File: src/rtl/wb_retire_multi.sv
// rtl/wb_retire_multi.sv - multi-lane writeback/retire stage with bundle FIFO
//
// Purpose: accepts MEM-stage bundles of up to LANES results over valid/ready,
// buffers them in a DEPTH-entry bundle FIFO and drives LANES register-file
// write ports. Handles in-bundle WAW, x0 suppression, sticky halt, flush and
// counts retired lanes.
//
// Ports:
//   clk, rst_n            clock, asynchronous active-low reset
//   flush                 discard buffered and incoming bundles this cycle
//   in_valid / in_ready   bundle handshake from MEM
//   in_lane_vld, in_memtoreg, in_regwr, in_done   per-lane control bits
//   in_rd, in_do, in_alu, in_pc                   per-lane packed fields
//   out_ready             commit side accepts a bundle
//   rf_we, rf_rw, rf_di   register-file write ports (we is a pulse)
//   wb, pc_o              commit trace of retired lanes
//   done_o, halted        halt pulse and sticky halt flag
//   retire_cnt            running count of retired lanes (wraps)
module wb_retire_multi #(
    parameter int LANES  = 2,
    parameter int DATA_W = 32,
    parameter int DEPTH  = 4,
    parameter int CNT_W  = 32
) (
    input  logic                    clk,
    input  logic                    rst_n,
    input  logic                    flush,
    input  logic                    in_valid,
    output logic                    in_ready,
    input  logic [LANES-1:0]        in_lane_vld,
    input  logic [LANES-1:0]        in_memtoreg,
    input  logic [LANES-1:0]        in_regwr,
    input  logic [LANES-1:0]        in_done,
    input  logic [5*LANES-1:0]      in_rd,
    input  logic [DATA_W*LANES-1:0] in_do,
    input  logic [DATA_W*LANES-1:0] in_alu,
    input  logic [DATA_W*LANES-1:0] in_pc,
    input  logic                    out_ready,
    output logic [LANES-1:0]        rf_we,
    output logic [5*LANES-1:0]      rf_rw,
    output logic [DATA_W*LANES-1:0] rf_di,
    output logic [LANES-1:0]        wb,
    output logic [DATA_W*LANES-1:0] pc_o,
    output logic                    done_o,
    output logic                    halted,
    output logic [CNT_W-1:0]        retire_cnt
);

    localparam int AW = $clog2(DEPTH);
    localparam int CW = $clog2(LANES + 1);

    // Bundle storage; the data mux is applied before the write so only one
    // data word per lane is kept.
    logic [LANES-1:0]        mem_vld   [DEPTH];
    logic [LANES-1:0]        mem_regwr [DEPTH];
    logic [LANES-1:0]        mem_done  [DEPTH];
    logic [5*LANES-1:0]      mem_rd    [DEPTH];
    logic [DATA_W*LANES-1:0] mem_data  [DEPTH];
    logic [DATA_W*LANES-1:0] mem_pc    [DEPTH];

    logic [AW:0] wptr_q, rptr_q;
    logic        full, empty, push, pop;

    logic [LANES-1:0]        rf_we_q, wb_q;
    logic [5*LANES-1:0]      rf_rw_q;
    logic [DATA_W*LANES-1:0] rf_di_q, pc_q;
    logic                    done_q, halted_q;
    logic [CNT_W-1:0]        cnt_q;

    logic [DATA_W*LANES-1:0] din_data;
    logic [LANES-1:0]        h_vld, h_regwr, h_done;
    logic [5*LANES-1:0]      h_rd;
    logic [LANES-1:0]        killed, overwritten, wb_d, rf_we_d;
    logic                    seen_done, any_done;
    logic [CW-1:0]           pop_cnt;

    assign full     = (wptr_q[AW] != rptr_q[AW]) && (wptr_q[AW-1:0] == rptr_q[AW-1:0]);
    assign empty    = (wptr_q == rptr_q);
    assign in_ready = !full && !halted_q && rst_n;
    assign push     = in_valid && in_ready && !flush;
    assign pop      = !empty && out_ready && !flush && !halted_q;

    always_comb begin
        din_data = '0;
        for (int i = 0; i < LANES; i++) begin
            din_data[i*DATA_W +: DATA_W] = in_memtoreg[i] ? in_do[i*DATA_W +: DATA_W]
                                                          : in_alu[i*DATA_W +: DATA_W];
        end
    end

    assign h_vld   = mem_vld[rptr_q[AW-1:0]];
    assign h_regwr = mem_regwr[rptr_q[AW-1:0]];
    assign h_done  = mem_done[rptr_q[AW-1:0]];
    assign h_rd    = mem_rd[rptr_q[AW-1:0]];

    // Lane qualification for the head bundle: lanes behind a done lane are
    // killed; a lower lane's write is dropped when a higher retiring lane
    // writes the same register.
    always_comb begin
        killed      = '0;
        overwritten = '0;
        wb_d        = '0;
        rf_we_d     = '0;
        seen_done   = 1'b0;
        pop_cnt     = '0;
        for (int i = 0; i < LANES; i++) begin
            killed[i] = seen_done;
            seen_done = seen_done | (h_vld[i] & h_done[i]);
        end
        wb_d = h_vld & ~killed;
        for (int i = 0; i < LANES; i++) begin
            for (int j = 0; j < LANES; j++) begin
                if (j > i && wb_d[j] && h_regwr[j] && (h_rd[j*5 +: 5] == h_rd[i*5 +: 5])) begin
                    overwritten[i] = 1'b1;
                end
            end
        end
        for (int i = 0; i < LANES; i++) begin
            rf_we_d[i] = wb_d[i] && h_regwr[i] && !h_done[i] &&
                         (h_rd[i*5 +: 5] != 5'd0) && !overwritten[i];
            pop_cnt    = pop_cnt + CW'(wb_d[i]);
        end
    end

    assign any_done = |(wb_d & h_done);

    always_ff @(posedge clk) begin
        if (push) begin
            mem_vld[wptr_q[AW-1:0]]   <= in_lane_vld;
            mem_regwr[wptr_q[AW-1:0]] <= in_regwr;
            mem_done[wptr_q[AW-1:0]]  <= in_done;
            mem_rd[wptr_q[AW-1:0]]    <= in_rd;
            mem_data[wptr_q[AW-1:0]]  <= din_data;
            mem_pc[wptr_q[AW-1:0]]    <= in_pc;
        end
    end

    always_ff @(posedge clk or negedge rst_n) begin
        if (!rst_n) begin
            wptr_q   <= '0;
            rptr_q   <= '0;
            rf_we_q  <= '0;
            wb_q     <= '0;
            rf_rw_q  <= '0;
            rf_di_q  <= '0;
            pc_q     <= '0;
            done_q   <= 1'b0;
            halted_q <= 1'b0;
            cnt_q    <= '0;
        end else begin
            rf_we_q <= '0;
            wb_q    <= '0;
            done_q  <= 1'b0;
            if (flush) begin
                wptr_q <= '0;
                rptr_q <= '0;
            end else begin
                if (pop) begin
                    rf_we_q <= rf_we_d;
                    wb_q    <= wb_d;
                    done_q  <= any_done;
                    rf_rw_q <= h_rd;
                    rf_di_q <= mem_data[rptr_q[AW-1:0]];
                    pc_q    <= mem_pc[rptr_q[AW-1:0]];
                    cnt_q   <= cnt_q + CNT_W'(pop_cnt);
                end
                // Retiring a done lane halts and drops everything still queued,
                // including a bundle pushed on the same edge.
                if (pop && any_done) begin
                    halted_q <= 1'b1;
                    wptr_q   <= '0;
                    rptr_q   <= '0;
                end else begin
                    if (pop)  rptr_q <= rptr_q + 1'b1;
                    if (push) wptr_q <= wptr_q + 1'b1;
                end
            end
        end
    end

    assign rf_we      = rf_we_q;
    assign wb         = wb_q;
    assign rf_rw      = rf_rw_q;
    assign rf_di      = rf_di_q;
    assign pc_o       = pc_q;
    assign done_o     = done_q;
    assign halted     = halted_q;
    assign retire_cnt = cnt_q;

endmodule
File: config.mk
export PLATFORM = asap7
export DESIGN_NAME = wb_retire_multi
export DESIGN_NICKNAME = d
export VERILOG_FILES = /design/src/rtl/wb_retire_multi.sv
export SDC_FILE = /design/constraint.sdc
export NUM_CORES = 1
export LEC_CHECK = 0
export BUFFER_PORTS_ARGS = -buffer_cell BUFx2_ASAP7_75t_R
export CAP_MARGIN = 20
export CORE_ASPECT_RATIO = 0.6
export CORE_MARGIN = 1
export CORE_UTILIZATION = 35
export CORNER = TC
export CTS_BUF_LIST = BUFx16f_ASAP7_75t_R
export DETAILED_ROUTE_END_ITERATION = 10
export PLACE_DENSITY_LB_ADDON = 0.12
export SLEW_MARGIN = 20
export SYNTH_ARGS = -nofsm -noshare
export SYNTH_HDL_FRONTEND = slang
export SYNTH_SLANG_ARGS = --single-unit
export TNS_END_PERCENT = 1
File: constraint.sdc
# times in ps, capacitances in fF
create_clock -name clk -period 644 [get_ports clk]
set_clock_uncertainty 10 [all_clocks]
set_input_delay 128.8 -clock clk [delete_from_list [all_inputs] [get_ports clk]]
set_output_delay 128.8 -clock clk [all_outputs]
set_load 2 [all_outputs]
=== Word level (Yosys, flattened, before mapping) ===
Memories as Yosys holds them, arrays and structs flattened. A register that Yosys moved wholly into a read port is not among the register bits.
Cells that the tools add are included.

* Add/subtract/negate cells: 4
* Equality and inequality tests: 4
* Bitwise operators: 5
* Muxes and demuxes: 17
* Reduce and logical (&&, ||, !) cells: 33

{| class="wikitable"
|+ Operators by type and width
! operator !! count
|-
| 2-to-1 mux 32 bit || 2
|-
| adder 32 x 2 -> 32 bit || 1
|-
| 2-to-1 mux 3 bit || 6
|-
| logical AND 1 bit || 17
|-
| nonzero test 5 bit || 2
|-
| logical NOT 1 bit || 9
|-
| 2-to-1 mux 2 bit || 4
|-
| adder 3 x 1 -> 3 bit, second input constant || 2
|-
| nonzero test 3 bit || 2
|-
| equality test 5 bit || 1
|-
| 2-to-1 mux 1 bit || 5
|-
| bitwise AND 2 bit || 2
|-
| AND reduction 2 bit || 2
|-
| equality test 3 bit || 1
|-
| adder 1 x 1 -> 2 bit || 1
|-
| equality test 2 bit || 1
|-
| inverter 2 bit || 1
|-
| OR reduction 2 bit || 1
|-
| bitwise AND 1 bit || 1
|-
| inequality test 1 bit || 1
|-
| inverter 1 bit || 1
|}

* Bits in writable memories: 576
* Memories kept: 6
* Flip-flop bits (word level): 54
* Logic and storage cells: 77
* Input bits: 215

{| class="wikitable"
|+ Memories
! name !! depth !! bits a word !! rd ports !! clocked after Yosys merged registers in !! write ports !! line !! source
|-
| mem_data || 4 || 64 || 1 || 1 || 1 || 58 || <nowiki>logic [DATA_W*LANES-1:0] mem_data [DEPTH];</nowiki>
|-
| mem_pc || 4 || 64 || 1 || 1 || 1 || 59 || <nowiki>logic [DATA_W*LANES-1:0] mem_pc [DEPTH];</nowiki>
|-
| mem_rd || 4 || 10 || 1 || 0 || 1 || 57 || <nowiki>logic [5*LANES-1:0] mem_rd [DEPTH];</nowiki>
|-
| mem_done || 4 || 2 || 1 || 0 || 1 || 56 || <nowiki>logic [LANES-1:0] mem_done [DEPTH];</nowiki>
|-
| mem_regwr || 4 || 2 || 1 || 0 || 1 || 55 || <nowiki>logic [LANES-1:0] mem_regwr [DEPTH];</nowiki>
|-
| mem_vld || 4 || 2 || 1 || 0 || 1 || 54 || <nowiki>logic [LANES-1:0] mem_vld [DEPTH];</nowiki>
|}

=== Depth between registers and ports, before layout ===
An unclocked memory read counts as a cell.

* Depth after elaboration: 11
* Mapped depth: 14

=== Least setup slack after synthesis ===
Ideal clock, no wire load.

* Path type: flip-flop to flip-flop
* Start: reg rptr_q[1]
* End: reg cnt_q[23] (netlist: retire_cnt[23])
* Cell stages (with the launch flop): 14
* Data required time: 607.3 ps
* Clock period less this slack: 580.1 ps
* Data arrival time: 543.4 ps
* Setup slack: 63.9 ps
* Library setup time: 26.7 ps
* Cell sequence: DFFASRHQNx1 -> BUFx2 -> BUFx2 -> OA211x2 -> OAI22x1 -> OA21x2 -> BUFx2 -> FAx1 -> OR4x1 -> OR4x1 -> OR5x1 -> OR4x1 -> OR5x1 -> XNOR2x1

* Word-level cells in the longest chain between the ends: 6

{| class="wikitable"
|+ RTL lines
! what !! line !! source
|-
| start, declared || 61 || <nowiki>logic [AW:0] wptr_q, rptr_q;</nowiki>
|-
| start signal, assigned || 174 || <nowiki>if (pop) rptr_q <= rptr_q + 1'b1;</nowiki>
|-
| memory (4 x 2 bit) (tied with other cells) || - ||
|-
| bitwise AND 1 bit or logical NOT 1 bit (tied branches) || 108, 81 ||
|-
| inverter 2 bit or logical AND 1 bit (tied branches) || 110, 81 ||
|-
| bitwise AND 2 bit or logical AND 1 bit (tied branches) || 110, 81 ||
|-
| adder 1 x 1 -> 2 bit or logical AND 1 bit (tied branches) || 121, 81 ||
|-
| adder 32 x 2 -> 32 bit or AND reduction 2 bit (tied branches) || - ||
|-
| end signal, assigned || 165 || <nowiki>cnt_q <= cnt_q + CNT_W'(pop_cnt);</nowiki>
|-
| end, declared || 68 || <nowiki>logic [CNT_W-1:0] cnt_q;</nowiki>
|}

Several ways; a longest one is shown, not always the timed one.
A chain may end at the register's enable or synchronous reset.

=== Final worst setup path ===
* Start: reg rptr_q[1]
* End: reg cnt_q[28] (netlist: retire_cnt[28])

The elaborated chain is that of the path after synthesis.

==> impl_summary.log <==
[metrics] result of the run: finished, final reports clean
[metrics] library cell used as clock root buffer: BUFx16f_ASAP7_75t_R
[metrics] pin count of the biggest net entering global routing: approximately 160
[metrics] via count: 33690
[metrics] overall overflow remaining after global route: 0
[metrics] Levels on crit path: 11
[metrics] detailed-routed wire length on M4: 713 um
[metrics] DIE HEIGHT: between 30 and 40 um
[metrics] unrepaired setup endpoints after global routing: no
[metrics] most common cell after layout, fill and taps aside: DFFHQNx1_ASAP7_75t_R
[metrics] Placed Area: about 530 sq um
[metrics] wire length on M3: between 5000 and 6000 um
[metrics] maximum cell stage delay along the critical path: 115 ps
[metrics] total half-perimeter wirelength after legalization and detailed placement: 7302 um
[metrics] number of cells on the worst reg-to-reg path: 11
[metrics] yosys warns: 1
[metrics] normalized max-slew margin: a little over a quarter
[metrics] commonest non-fill, non-tap cells in the layout: DFFHQNx1_ASAP7_75t_R, NAND2x1_ASAP7_75t_R, INVx1_ASAP7_75t_R
[metrics] reg-to-reg startpoint: rptr_q[1]$_DFFE_PN0P_
[metrics] design internal power: around 0.0031 W
[metrics] Core Box Area: about 1400 sq um
[metrics] last weighted congestion value of the routability-driven placer: between 0.5 and 0.6
[metrics] total routing resource utilization after global routing: a little under 9%
[metrics] power density over cell area: about 8000 nW/um^2
[metrics] number of placement rows: roughly 110
[metrics] Initial Util: around 35%
[metrics] global-route wire length before repair: 17510 um
[metrics] 1st-pass router iterations: 4
[metrics] family of cells with the greatest summed delay on the critical path: simple AND/OR/NAND/NOR gates
[metrics] number of diodes added for antenna fixing: 0
[metrics] required time at the worst-slack endpoint: between 600 and 700 ps
[metrics] relative contribution of sequential cells to total power: between 40 and 50%
[metrics] sequential share of the synthesized area: a little under half
[metrics] worst reg2reg setup slack: 52 ps
[metrics] number of global-route vias before repair: just under 30000
[metrics] r2r endpoint: retire_cnt[28]$_DFFE_PN0P_
[metrics] worst min-delay path category: input pin to async pin
[metrics] Syn Std Cell Area: 497.3 sq um
[metrics] share of total power in the clock network: about 23%
[metrics] post-layout util: slightly below 40%
[metrics] combinational group share of total power: 28.9%
[metrics] fraction of layout instances using a drive strength above 1: between 30% and 40%
[metrics] post-cts resize count: 0
[metrics] remaining routing DRC violations: 0
[metrics] min cycle time layout: around 590 ps
[metrics] area of the die: between 1500 and 2000 sq um
[metrics] buffers added on ports: between 300 and 400
[metrics] DRC violation total after the first TritonRoute iteration: 684
[metrics] Layout area overhead: 9.962%
[metrics] CP Class: flip-flop to flip-flop
[metrics] Max VDD drop: a little under 4 mV
[metrics] post-detailed-route count of antenna-violating nets: 0
[metrics] Net Sw Power: roughly 0.0012 W
[metrics] Final Instance Area: around 550 sq um
[metrics] fillers: 7018
[metrics] Synth cell types: 29
[metrics] Setup TNS: 0 ps
[metrics] clock latency reported for the late side of the worst-skew pair: around 90 ps
[metrics] MaxCap Viol Count: 0
[metrics] clock tree from TritonCTS: done
[metrics] highest metal used: M5
[metrics] die span in x: around 50 um
[metrics] # H-tree levels: 2
[metrics] clock buffer count from CTS: between 40 and 50
[metrics] number of hold buffers added after cts: 0
[metrics] largest fanout on the critical path: 16
[metrics] Hold Violations, Final: 0
[metrics] cell with the biggest individual delay on the critical path: DFFASRHQNx1_ASAP7_75t_R
[metrics] number of setup buffers added after CTS: 0
[metrics] pre-CTS setup slack: 54.41 ps
[metrics] count of buffering cells on the critical path with inverters included: 0
[metrics] setup violation total in the final timing report: 0
[metrics] fraction of power spent switching nets: 28.33%
[metrics] final period utilization: between 90% and 100%
[metrics] arrival time of data at the critical path endpoint: 645 ps
[metrics] Pleak: 484.4 nW
[metrics] post-synthesis average cell area: around 0.13 sq um
[metrics] nets@finish: 4410
[metrics] CP cell instances: NAND2x1 > OA211x2 > OAI22x1 > OA21x2 > FAx1 > OR4x1 > OR4x1 > OR5x1 > OR3x1 > OR5x1 > XNOR2x2
[metrics] CTS max path bufs: 3
[metrics] total length of routed wires: ~12000 um
[metrics] Vias/cell: 7.496
[metrics] flop and latch count out of synthesis: 758
[metrics] synthesized instance count: roughly 3800
[metrics] fmax: 1689 MHz
[metrics] fin worst setup slack: 51.95 ps
[metrics] measured slew at the worst slew-check pin: approximately 230 ps
[metrics] CTS Sinks: 758
[metrics] Worst Setup Start Kind: flip-flop
[metrics] number of max-slew violations in the final report: 0
[metrics] count of pins on the block boundary: between 300 and 400
[metrics] final routed wire length divided by cell count: around 2.6 um
[metrics] Clock Pin Slew Worst Setup and Hold Paths: between 15 and 20 ps
[metrics] capturing element type of the critical path: flip-flop
[metrics] WL M2: 5478 um
-- cell families (layout without fill, tap and decap cells) --
family / count (synthesis) / in the layout / share of synthesized area (%)
AOI/OAI and AO/OA: 1154 / 1154 / 23.44
DFF: 758 / 758 / 47.65
buffers and inverters: 759 / 1006 / 8.347
xor gates and xnor gates: 38 / 38 / 1.246
other: 1 / 182 / 0.008796
and+or+nand+nor: 1088 / 1088 / 19.27
adders and majority gates: 1 / 1 / 0.04105
-- power by group through the flow --
stage / Sequential [W] / Clock [W] / Combinational (W)
finish: 0.00212 / 0.000990 / 0.00126
global route: 0.00213 / 0.00105 / 0.00134
CTS: 0.00212 / 0.00101 / 0.00128
detailed placement: 0.00216 / 0 / 0.00127
global placement: 0.00217 / 0 / 0.00127
floorplan: 0.00215 / 0 / 0.000979
-- worst max path at each step --
stage	startpoint	endpoint
floorplan	rptr_q[1]$_DFFE_PN0P_	retire_cnt[23]$_DFFE_PN0P_
global placement	rptr_q[1]$_DFFE_PN0P_	retire_cnt[23]$_DFFE_PN0P_
detailed placement	rptr_q[1]$_DFFE_PN0P_	retire_cnt[23]$_DFFE_PN0P_
CTS	rptr_q[1]$_DFFE_PN0P_	retire_cnt[28]$_DFFE_PN0P_
global route	rptr_q[1]$_DFFE_PN0P_	retire_cnt[30]$_DFFE_PN0P_
finish	rptr_q[1]$_DFFE_PN0P_	retire_cnt[28]$_DFFE_PN0P_
-- synth_stat cells --
cell | number | area share [%]
OR2x2_ASAP7_75t_R | 16 | 0.28
XOR2x2_ASAP7_75t_R | 7 | 0.23
XNOR2x2_ASAP7_75t_R | 24 | 0.77
NAND2x1_ASAP7_75t_R | 561 | 9.9
AND5x1_ASAP7_75t_R | 1 | 0.023
OA31x2_ASAP7_75t_R | 1 | 0.044
OA21x2_ASAP7_75t_R | 479 | 9.8
NOR2x1_ASAP7_75t_R | 176 | 3.1
AND2x2_ASAP7_75t_R | 76 | 1.3
TIEHIx1_ASAP7_75t_R | 1 | 0.0088
AND3x1_ASAP7_75t_R | 85 | 1.5
XNOR2x1_ASAP7_75t_R | 7 | 0.25
AOI21x1_ASAP7_75t_R | 2 | 0.047
OR3x1_ASAP7_75t_R | 146 | 2.6
AO21x1_ASAP7_75t_R | 387 | 6.8
OR5x1_ASAP7_75t_R | 8 | 0.19
DFFASRHQNx1_ASAP7_75t_R | 182 | 14
NAND3x1_ASAP7_75t_R | 1 | 0.032
AOI211x1_ASAP7_75t_R | 1 | 0.035
FAx1_ASAP7_75t_R | 1 | 0.041
OAI22x1_ASAP7_75t_R | 2 | 0.059
BUFx2_ASAP7_75t_R | 285 | 4.2
NOR3x1_ASAP7_75t_R | 1 | 0.032
DFFHQNx1_ASAP7_75t_R | 576 | 34
OA211x2_ASAP7_75t_R | 278 | 6.5
INVx1_ASAP7_75t_R | 474 | 4.2
AND4x1_ASAP7_75t_R | 1 | 0.021
OAI21x1_ASAP7_75t_R | 4 | 0.094
OR4x1_ASAP7_75t_R | 16 | 0.33
-- per-stage QoR --
stage                     power [W]  instances  hold slack, ps
final                      0.004370       4495           32.93
after global routing       0.004521       4495           27.93
after CTS                  0.004410       4490           21.28
after detailed placement   0.003438       4414           54.81
after global placement     0.003437       4414           54.87
after floorplan            0.003130       3980           53.64
-- routing by layer --
| metal | up-vias | GRT usage [%] |
|---|---|---|
| M6 | 0 | 0 |
| M7 | - | 0 |
| M1 | 12990 | - |
| M5 | 0 | 2.293 |
| M2 | 19070 | 22.59 |
| M4 | 381 | 2.063 |
| M3 | 1248 | 16.30 |
-- flip-flops by register name, indices dropped and copies added, names as in the netlist --
register,cells
retire_cnt,32
wptr_q,3
done_o,1
pc_o,64
mem_pc,256
rf_rw,10
mem_regwr,8
mem_data,256
wb,2
rptr_q,3
mem_vld,8
rf_di,64
mem_done,8
rf_we,2
mem_rd,40
halted,1
-- cell type report --
type,instances,area [sq um],area share (%)
tap,268,7.815,1.429
clock buffer,43,13.79,2.522
multi-input combinational,2281,218.8,40.01
inverter,474,20.82,3.807
tie,182,7.961,1.456
clock inverter,33,2.449,0.4479
timing repair buffer,456,38.26,6.996
sequential,758,237.0,43.33
Power figures use the tool's default switching activity.
